$ cat src/rtl/seg7_scan_ctrl_pkg.sv
// Shared constants and the hex-to-7-segment decode used by the display paths.
// Segment patterns are active-low, bit order g,f,e,d,c,b,a.
package seg7_scan_ctrl_pkg;

   localparam logic [7:0] SEG_OFF          = 8'hFF;
   localparam logic [3:0] AN_OFF           = 4'hF;
   localparam int         SCAN_DIV_DEFAULT = 50000;

   function automatic logic [6:0] hex7(input logic [3:0] nib);
      logic [6:0] pat;
      pat = 7'h7F;
      case (nib)
         4'h0: pat = 7'h40;
         4'h1: pat = 7'h79;
         4'h2: pat = 7'h24;
         4'h3: pat = 7'h30;
         4'h4: pat = 7'h19;
         4'h5: pat = 7'h12;
         4'h6: pat = 7'h02;
         4'h7: pat = 7'h78;
         4'h8: pat = 7'h00;
         4'h9: pat = 7'h10;
         4'hA: pat = 7'h08;
         4'hB: pat = 7'h03;
         4'hC: pat = 7'h46;
         4'hD: pat = 7'h21;
         4'hE: pat = 7'h06;
         4'hF: pat = 7'h0E;
         default: pat = 7'h7F;
      endcase
      return pat;
   endfunction

endpackage

$ cat src/rtl/seg7_scan_ctrl_hex.sv
// Combinational nibble to active-low 7-segment pattern (g,f,e,d,c,b,a).
module hex_to_seg7
   import seg7_scan_ctrl_pkg::*;
(
   input  logic [3:0] nib,
   output logic [6:0] seg
);

   always_comb begin
      seg = hex7(nib);
   end

endmodule

$ cat src/rtl/seg7_scan_ctrl.sv
// Four-digit multiplexed 7-segment scanner; display data is shadowed once per
// frame so a digit never mixes old and new values within one scan.
module seg7_scan_ctrl
   import seg7_scan_ctrl_pkg::*;
#(
   parameter int SCAN_DIV = SCAN_DIV_DEFAULT,
   parameter int CNT_W    = 16
)(
   input  logic        clk,
   input  logic        rst,
   input  logic        en,
   input  logic [15:0] disp_data,
   input  logic [3:0]  dp,
   input  logic [3:0]  blank,
   output logic [3:0]  an,
   output logic [7:0]  seg,
   output logic        frame_done
);

   localparam logic [CNT_W-1:0] CNT_LAST = CNT_W'(SCAN_DIV - 1);

   logic [CNT_W-1:0] cnt_q, cnt_d;
   logic [1:0]       idx_q, idx_d;
   logic [15:0]      data_s_q, data_s_d;
   logic [3:0]       dp_s_q, dp_s_d;
   logic [3:0]       blank_s_q, blank_s_d;
   logic [3:0]       an_q, an_d;
   logic [7:0]       seg_q, seg_d;
   logic             frame_done_q, frame_done_d;
   logic             tick;
   logic [3:0]       nib_s [4];
   logic [6:0]       dec_seg;

   for (genvar gi = 0; gi < 4; gi++) begin : g_nib
      assign nib_s[gi] = data_s_q[gi*4 +: 4];
   end

   hex_to_seg7 u_dec (
      .nib (nib_s[idx_q]),
      .seg (dec_seg)
   );

   always_comb begin
      cnt_d        = cnt_q;
      idx_d        = idx_q;
      data_s_d     = data_s_q;
      dp_s_d       = dp_s_q;
      blank_s_d    = blank_s_q;
      an_d         = AN_OFF;
      seg_d        = SEG_OFF;
      frame_done_d = 1'b0;
      tick         = en && (cnt_q == CNT_LAST);

      if (en) begin
         cnt_d = tick ? '0 : cnt_q + 1'b1;
         if (tick) begin
            idx_d = idx_q + 2'd1;
         end
         // Latch on the last slot of a frame so the next digit0 shows new data.
         if (tick && idx_q == 2'd3) begin
            data_s_d     = disp_data;
            dp_s_d       = dp;
            blank_s_d    = blank;
            frame_done_d = 1'b1;
         end
         an_d  = ~(4'b0001 << idx_q);
         seg_d = blank_s_q[idx_q] ? SEG_OFF : {~dp_s_q[idx_q], dec_seg};
      end
   end

   always_ff @(posedge clk) begin
      if (rst) begin
         cnt_q        <= '0;
         idx_q        <= 2'd0;
         data_s_q     <= 16'h0000;
         dp_s_q       <= 4'h0;
         blank_s_q    <= 4'h0;
         an_q         <= AN_OFF;
         seg_q        <= SEG_OFF;
         frame_done_q <= 1'b0;
      end else begin
         cnt_q        <= cnt_d;
         idx_q        <= idx_d;
         data_s_q     <= data_s_d;
         dp_s_q       <= dp_s_d;
         blank_s_q    <= blank_s_d;
         an_q         <= an_d;
         seg_q        <= seg_d;
         frame_done_q <= frame_done_d;
      end
   end

   assign an         = an_q;
   assign seg        = seg_q;
   assign frame_done = frame_done_q;

endmodule

$ cat config.mk
export PLATFORM = asap7
export DESIGN_NAME = seg7_scan_ctrl
export DESIGN_NICKNAME = d
export VERILOG_FILES = /design/src/rtl/seg7_scan_ctrl_pkg.sv /design/src/rtl/seg7_scan_ctrl_hex.sv /design/src/rtl/seg7_scan_ctrl.sv
export SDC_FILE = /design/constraint.sdc
export NUM_CORES = 1
export LEC_CHECK = 0
export BUFFER_PORTS_ARGS = -buffer_cell BUFx2_ASAP7_75t_R
export CAP_MARGIN = 20
export CORE_MARGIN = 1
export CORE_UTILIZATION = 35
export CORNER = TC
export CTS_CLUSTER_DIAMETER = 15
export DETAILED_ROUTE_END_ITERATION = 7
export SETUP_SLACK_MARGIN = 40.0
export SYNTH_ARGS = -nofsm -noshare
export SYNTH_HDL_FRONTEND = slang
export SYNTH_SLANG_ARGS = --single-unit
$ cat constraint.sdc
# times in ps, capacitances in fF
create_clock -name clk -period 340 [get_ports clk]
set_input_delay 34 -clock clk [delete_from_list [all_inputs] [get_ports clk]]
set_output_delay 34 -clock clk [all_outputs]
set_load 0.5 [all_outputs]
==> impl_metrics.toml, run 1 <==
[place]
dp.final_hpwl_um = 460
post-place-cells = 391
io_buffers = 39
gp_congestion = 0.488

[critical_path]
critPathCaptureType = "flop"
crit_chain = "OR4x1, OR5x1, OR5x2, BUFx4f, OA211x2"
cpMaxStageDelayCell = "OR5x2"
ff2ff_setup_slack_ps = 36
crit_type = "reg -> reg"
worst-path-buf-inv = 1
worstPathRequired_ps = 400
slowest_delay_ps = 67
cp_max_fo = 24
start_kind = "flop"
critical_path.top_delay_family = "simple AND/OR/NAND/NOR gates"
worstPathArrival_ps = 363

[power_and_ir_drop]
swShare_pct = 22.0
seqPwrFrac_pct = 63.3
p_int_uw = 237
ir_worst_vdd_mv = 2.40
switchingPower_uw = 66.6
clkPwrFrac_pct = 29.9
power_density_nw_per_um2 = 6420
power.total_uw = 303
p_leak_uw = 0.0471
pwr-share-comb_pct = 6.9

[synthesis]
synth_compound_area_share_pct = 21.9
yosys-top-cells-area = "DFFHQNx1, OA211x2, NAND2x1"
yosysMostFrequentCell = "DFFHQNx1"
synth_comb_area_leader = "simple AND/OR/NAND/NOR gates"
ys_warn_count = 2
synth-adder-area-share_pct = 0.338
synth_area_um2 = 38.8
yosys.area_share.xor_xnor_pct = 4.54
postSynthCellCount = 284
ys_types = 28
synth_fp_nets = 311
yosysTopAreaCellShare_pct = 41.3
synth_common_cells = "DFFHQNx1, NAND2x1, OA211x2"
synth-simple-area-share_pct = 25.0
async_reset_ff_share_pct = 0
synth_top_cell_by_area = "DFFHQNx1"
synth_area_per_cell_um2 = 0.137
synth-main-ff-cell = "DFFHQNx1"
ys_ff_latch = 55
yosysSeqAreaShare_pct = 41.3

[global_route]
overflow = 0
grt_start_max_net_pins = 39
grt_pass1_vias = 2616
track_usage_pct = 5.43
grt_pass1_wl_um = 1110

[timing]
max_freq_mhz = 3290
whs_ps = 9.83
layout_min_cycle_time_ps = 304
timing.final.crit_share_pct = 89.3
finalSetupViolations = 0
tightest_slew_ps = 87.2
finClkSkew_ps = 6.33
final_max_slew_viol_count = 0
rsz0062_at_grt = "yes"
finalHoldViolations = 0
setup_tns_ps = 0
slew_headroom_pct = 72.7

[worst_hold_path]
hold_path_class = "in -> reg"

[die]
die_h_um = 12.5
core-area_um2 = 107
io_pins = 40
fp-row-count = 38
start_util_pct = 36.1
die_w_um = 12.5
dieArea_um2 = 157

[run_status]
status = "finished, final reports clean"

[clocking]
htree_levels = 2
cts-root-buf = "BUFx2"
cts_tree = "done"
clkTransAtPathRegs_ps = 48
cts_buffers = 5
cts_buffer_depth = 2
cts_sinks = 55
clk-insertion-delay-late_ps = 59

[final_layout]
multi_input_area_um2 = 20.2
regArea_um2 = 16.0
syn2layout_area_growth_pct = 21.6
stdcell_count = 433
nets = 384
fillCellCount = 563
drive_gt1_share_pct = 49.3
antenna_cells = 0

[route]
dr.max_layer_used = "M5"
postRouteAntennaNets = 0
wl_per_cell_um = 1.57
wl_m2_um = 282
drt-initial-drc-count = 54
route.m3.wl_um = 332
viasPerCell = 6.23
wirelength_um = 680
m4_length_um = 41
drc = 0
drt_first_pass_iters = 3
num_vias = 2697

[job]
cap_violations = 0
tightest hold or removal path, stage by stage:
cell    delay, ps
BUFx2          19
AND4x1         30
INVx1           8
final timing paths:
kind | end | depth (start not counted) | startpoint
setup reg to reg | data_s_q[15] | 5 | cnt_q[0]
setup / recovery | data_s_q[15] | 5 | cnt_q[0]
hold reg to reg | cnt_q[6] | 2 | cnt_q[6]
hold / removal | an[0] | 3 | en
per-stage QoR:
step                      utilization (%)  cell area [um2]  worst slack (ps)
after detailed placement             40.4             43.4              22.9
after floorplan                         -             38.8              41.6
final                                43.9             47.2              36.3
after global routing                 43.9             47.2              29.8
after global placement               40.4             43.4              29.6
after CTS                            43.1             46.3              35.5
sequential cells by signal (all words and copies together) (netlist names):
signal,count
seg,8
idx_q,2
cnt_q,16
blank_s_q,4
data_s_q,16
an,4
frame_done,1
dp_s_q,4
cell type report:
class / count / share of cell area [%]
Clock buffer: 7 / 1.45
Sequential cell: 55 / 34.0
Timing Repair Buffer: 82 / 14.1
Tap cell: 76 / 4.69
Inverter: 32 / 3.00
Multi-Input combinational cell: 181 / 42.7
per-layer routing:
layer  GRT usage (%)  vias to the layer above
M1                 -                     1131
M2              11.6                     1432
M3              11.1                      107
M4              1.88                       27
M5              1.94                        0
M6                 0                        0
M7                 0                        -
cells by family after synthesis:
logic type / Yosys count
compound gates: 63
xor+xnor: 11
fa+ha+maj: 1
buf+inv: 48
flops: 55
simple gates: 106
power by group through the flow:
stage | combinational [uW] | sequential [uW] | clock [uW]
after floorplan | 7.07 | 201 | 0
after global placement | 15.6 | 201 | 0
after detailed placement | 15.6 | 201 | 0
after CTS | 20.8 | 192 | 93.1
after global routing | 22.1 | 192 | 98.2
final | 20.8 | 192 | 90.5
placed cells by master (no fill, tap or decap), types with 5 or more instances in the layout:
cell       n
AND2x2    18
AND3x1    10
AND4x1     5
AO211x2    7
BUFx2     69
BUFx3     12
DFFHQNx1  55
INVx1     31
NAND2x1   36
OA211x2   34
OAI21x1    7
OR2x2      8
OR3x1     11
OR4x1      9
XNOR2x2    6
XOR2x2     5
repair_timing:
item | 4_1_cts | 5_1_grt
hold buffers | 24 | 1
setup buffers | 2 | 4
gates resized for setup | 6 | 10
cloned | 2 | 2
pin swaps | 1 | 11
setup endpoints to repair | 29 | 28
hold endpoints to repair | 24 | 1
(Power assumes the default switching activity.)
==> run 2, diff against run 1 <==
CORE_ASPECT_RATIO = 1.5   (was not set)
==> run 2 against run 1 <==
Largest cell class unchanged; sequential power about the same; hold slack lost 5.6 ps; combinational power decreased by 3%; core utilization increased by 0.31 points; sequential share of layout area decreased by 0.49 points; register-to-register slack improved by 6 ps; die area increased by 0.55%; wire length grew 1.8%; total power increased by 23%; non-clock buffer count decreased by 7; clock power up 78%.
==> impl_metrics.toml, run 2 (synthesis gave the netlist of run 1 again) <==
[timing]
max_freq_mhz = 3360
final_max_slew_viol_count = 0
timing.final.crit_share_pct = 87.6
finalSetupViolations = 0
finClkSkew_ps = 4.24
tightest_slew_ps = 88.3
layout_min_cycle_time_ps = 298
rsz0062_at_grt = "yes"
setup_tns_ps = 0
finalHoldViolations = 0
slew_headroom_pct = 72.4

[global_route]
overflow = 0
grt_pass1_vias = 2493
track_usage_pct = 5.51
grt_start_max_net_pins = 39
grt_pass1_wl_um = 1130

[critical_path]
crit_type = "reg -> reg"
critical_path.top_delay_family = "simple AND/OR/NAND/NOR gates"
critPathCaptureType = "flop"
slowest_delay_ps = 66
r2r-start = "cnt_q[1]"
start_kind = "flop"
worstPathRequired_ps = 389
worstSetupStartpoint = "cnt_q[1]"
cp_max_fo = 6
worst-path-buf-inv = 1
cpMaxStageDelayCell = "DFFHQNx1"
worstPathArrival_ps = 347
crit_chain = "OR4x1, OR5x1, OR5x2, BUFx6f, NAND2x1, OA211x2"

[clocking]
cts_sinks = 55
cts_buffer_depth = 2
clk-insertion-delay-late_ps = 60
clkTransAtPathRegs_ps = 32
cts_tree = "done"
htree_levels = 2
cts-root-buf = "BUFx4"
cts_buffers = 5

[die]
die_h_um = 14.9
die_w_um = 10.6
fp-row-count = 47
dieArea_um2 = 158
core-area_um2 = 108
io_pins = 40
start_util_pct = 35.9

[final_layout]
multi_input_area_um2 = 20.2
final_common_cell = "BUFx2"
final_cell_mix = "BUFx2, DFFHQNx1, NAND2x1"
drive_gt1_share_pct = 48.4
antenna_cells = 0
nets = 377
regArea_um2 = 16.0
fillCellCount = 559
syn2layout_area_growth_pct = 23.4

[route]
wl_per_cell_um = 1.56
num_vias = 2600
drt_first_pass_iters = 4
wl_m2_um = 251
drc = 0
drt-initial-drc-count = 36
m4_length_um = 45
route.m3.wl_um = 361
viasPerCell = 5.84
wirelength_um = 692
postRouteAntennaNets = 0

[power_and_ir_drop]
p_leak_uw = 0.0470
ir_worst_vdd_mv = 2.80
power.total_uw = 373
power_density_nw_per_um2 = 7790

[job]
cap_violations = 0

[run_status]
status = "finished, final reports clean"

[place]
gp_congestion = 0.536
io_buffers = 39
dp.final_hpwl_um = 488

[worst_hold_path]
hold_path_class = "in -> reg"
min-delay-start = "disp_data[15]"
-- run 2: cell types whose count changed in the layout (fill, tap and decap cells not counted) --
cell,delta
BUFx2,-8
BUFx4,+5
BUFx3,-3
BUFx24,+2
BUFx12f,-1
BUFx4f,-1
-- run 2: final cells by class --
type | instances | area share [%]
tap | 94 | 5.72
multi-input combinational | 181 | 42.1
sequential | 55 | 33.5
inverter | 32 | 2.95
timing repair buffer | 75 | 12.4
clock buffer | 8 | 3.32
-- run 2: final timing paths --
kind,to,slack (ps),cells after the start
max,data_s_q[7],42,6
min,data_s_q[15],4,2
max reg2reg,data_s_q[7],42,6
min reg2reg,cnt_q[6],70,2
-- run 2: timing repair --
action	4_1_cts	5_1_grt
hold endpoints to repair	5	17
pin swaps	17	4
gates resized for setup	8	2
hold buffers	5	17
setup buffers	1	2
cloned	4	0
setup endpoints to repair	29	30
-- run 2: where the power goes --
group,switching (uW),internal (uW)
sequential,0.862,192
clock,63.3,97.4
combinational,7.93,12.2
-- run 2: per-stage QoR --
| step | worst slack, ps | hold WS (ps) | std cells | utilization, % | instance area (um2) |
|---|---|---|---|---|---|
| finish | 42.1 | 4.24 | 445 | 44.2 | 47.9 |
| global route | 34.2 | 1.14 | 445 | 44.2 | 47.9 |
| CTS | 34.5 | 0.0943 | 426 | 42.9 | 46.4 |
| detailed placement | 30.3 | 69.9 | 408 | 40.5 | 43.9 |
| global placement | 31.1 | 69.7 | 408 | 40.5 | 43.9 |
| floorplan | 41.6 | 50.3 | 284 | - | 38.8 |
-- run 2: per-layer routing --
metal,up-vias,GRT usage (%),part of all wire (%)
M1,1118,-,-
M2,1353,10.9,36
M3,101,11.9,52
M4,28,1.66,6.5
M5,0,2.26,4.9
M6,0,0,0
M7,-,0,0
-- run 2: worst reg2reg max path, stage delays in order, from the launching register on --
cell and delay [ps]:
DFFHQNx1 66, OR4x1 44, OR5x1 39, OR5x2 65
BUFx6f 32, NAND2x1 13, OA211x2 28
==> run 3, diff against run 2 <==
--- a/config.mk
+++ b/config.mk
@@ -15,4 +15,5 @@
 export DETAILED_ROUTE_END_ITERATION = 7
 export SETUP_SLACK_MARGIN = 40.0
+export SLEW_MARGIN = 20
 export SYNTH_ARGS = -nofsm -noshare
 export SYNTH_HDL_FRONTEND = slang
==> constraint.sdc (replaced) <==
# times in ps, capacitances in fF
create_clock -name clk -period 340 [get_ports clk]
set_input_delay 102 -clock clk [delete_from_list [all_inputs] [get_ports clk]]
set_output_delay 102 -clock clk [all_outputs]
set_load 0.5 [all_outputs]
==> run 3 against run 2 <==
Clock skew is 1.8 ps higher; hold slack better by 63 ps; non-clock buffer count is 18 lower; global-route usage increased by 0.061 points; worst setup slack worse by 4.5 ps; via count is 2.2% lower; maximum frequency is 1.5% lower; die area unchanged; sequential power barely moved; register-to-register slack got worse by 4 ps; flip-flop and latch count is the same; combinational power is 17% lower; critical path type unchanged; highest routed layer unchanged.
==> impl_metrics.toml, run 3 (synthesis gave the netlist of run 1 again) <==
[route]
postRouteAntennaNets = 0
num_vias = 2542
viasPerCell = 5.95
wl_per_cell_um = 1.64
drt-initial-drc-count = 37
wirelength_um = 702
drt_first_pass_iters = 3
drc = 0

[place]
placed_area_um2 = 44.2
dp_slack_ps = 15.2
dp.final_hpwl_um = 495
io_buffers = 39
gp_congestion = 0.528

[clocking]
cts_buffer_depth = 2
clkTransAtPathRegs_ps = 34
clk-insertion-delay-late_ps = 62
cts-root-buf = "BUFx4"
cts_buffers = 5
htree_levels = 2
cts_tree = "done"
cts_sinks = 55
postCtsHoldBufs = 0

[critical_path]
critical_path.top_delay_family = "simple AND/OR/NAND/NOR gates"
worst-path-buf-inv = 1
worstPathRequired_ps = 388
ff2ff_setup_slack_ps = 38
cpMaxStageDelayCell = "OR5x2"
worstPathArrival_ps = 351
slowest_delay_ps = 69
crit_chain = "OR4x1, OR5x1, OR5x2, BUFx6f, NAND2x1, OA211x2"
start_kind = "flop"
cp.depth = 6
critPathCaptureType = "flop"
crit_type = "reg -> reg"
cp_max_fo = 6
reg2reg_depth = 6

[global_route]
grt_pass1_vias = 2472
grt_pass1_wl_um = 1140
overflow = 0
grt_start_max_net_pins = 39
track_usage_pct = 5.57

[die]
die_w_um = 10.6
start_util_pct = 35.9
fp-row-count = 47
dieArea_um2 = 158
io_pins = 40
core-area_um2 = 108
die_h_um = 14.9

[power_and_ir_drop]
power_density_nw_per_um2 = 6880
ir_worst_vdd_mv = 2.04
p_leak_uw = 0.0453
power.total_uw = 319

[timing]
layout_min_cycle_time_ps = 302
finalSetupViolations = 0
final_max_slew_viol_count = 0
setup_tns_ps = 0
max_freq_mhz = 3310
finalHoldViolations = 0
rsz0062_at_grt = "yes"
worst_slack_ps = 37.6
slew_headroom_pct = 71.4
tightest_slew_ps = 91.6
timing.final.crit_share_pct = 88.9
finClkSkew_ps = 6.00

[final_layout]
syn2layout_area_growth_pct = 19.5
final_cell_mix = "DFFHQNx1, BUFx2, OA211x2"
utilization_pct = 42.8
antenna_cells = 0
nets = 359
drive_gt1_share_pct = 46.2
final_cell_area_um2 = 46.4
final_common_cell = "DFFHQNx1"

[worst_hold_path]
holdPathStages = 2
hold_path_class = "in -> reg"

[run_status]
status = "finished, final reports clean"

[job]
cap_violations = 0
## run 3: path summary, 6_finish.rpt
kind	start	end
min	disp_data[15]	data_s_q[15]
max reg2reg	cnt_q[3]	data_s_q[11]
max	cnt_q[3]	data_s_q[11]
min reg2reg	cnt_q[6]	cnt_q[6]
## run 3: what timing repair did
item	CTS	global route
gates resized for setup	9	4
setup buffers	2	2
pin swaps	21	7
gates cloned	4	0
setup endpoints to repair	28	29
## run 3: per-layer routing
layer  vias up  GRT usage (%)  wire, um
M1        1082              -         -
M2        1356           10.8       257
M3          76           12.0       375
M4          28           1.61        34
M5           0           2.62        34
M6           0              0         0
M7           -              0         0
## run 3: through the flow
stage / hold WS, ps / std cells
after CTS: 66.4 / 425
after global placement: 71.1 / 411
final: 66.8 / 427
after floorplan: 67.6 / 284
after detailed placement: 71.4 / 411
after global routing: 64.0 / 427
## run 3: where the power goes
| group | internal, uW | total, uW | switching, uW |
|---|---|---|---|
| combinational | 9.39 | 16.6 | 7.13 |
| sequential | 191 | 192 | 0.754 |
| clock | 43.4 | 110 | 66.7 |
| total | 244 | 319 | 74.6 |
## run 3: layout make-up
| type | count | area [um2] |
|---|---|---|
| sequential | 55 | 16.0 |
| inverter | 32 | 1.41 |
| multi-input combinational | 181 | 20.3 |
| clock buffer | 6 | 0.714 |
| fill | 549 | 61.9 |
| timing repair buffer | 57 | 4.71 |
| clock inverter | 2 | 0.423 |
| tap | 94 | 2.74 |
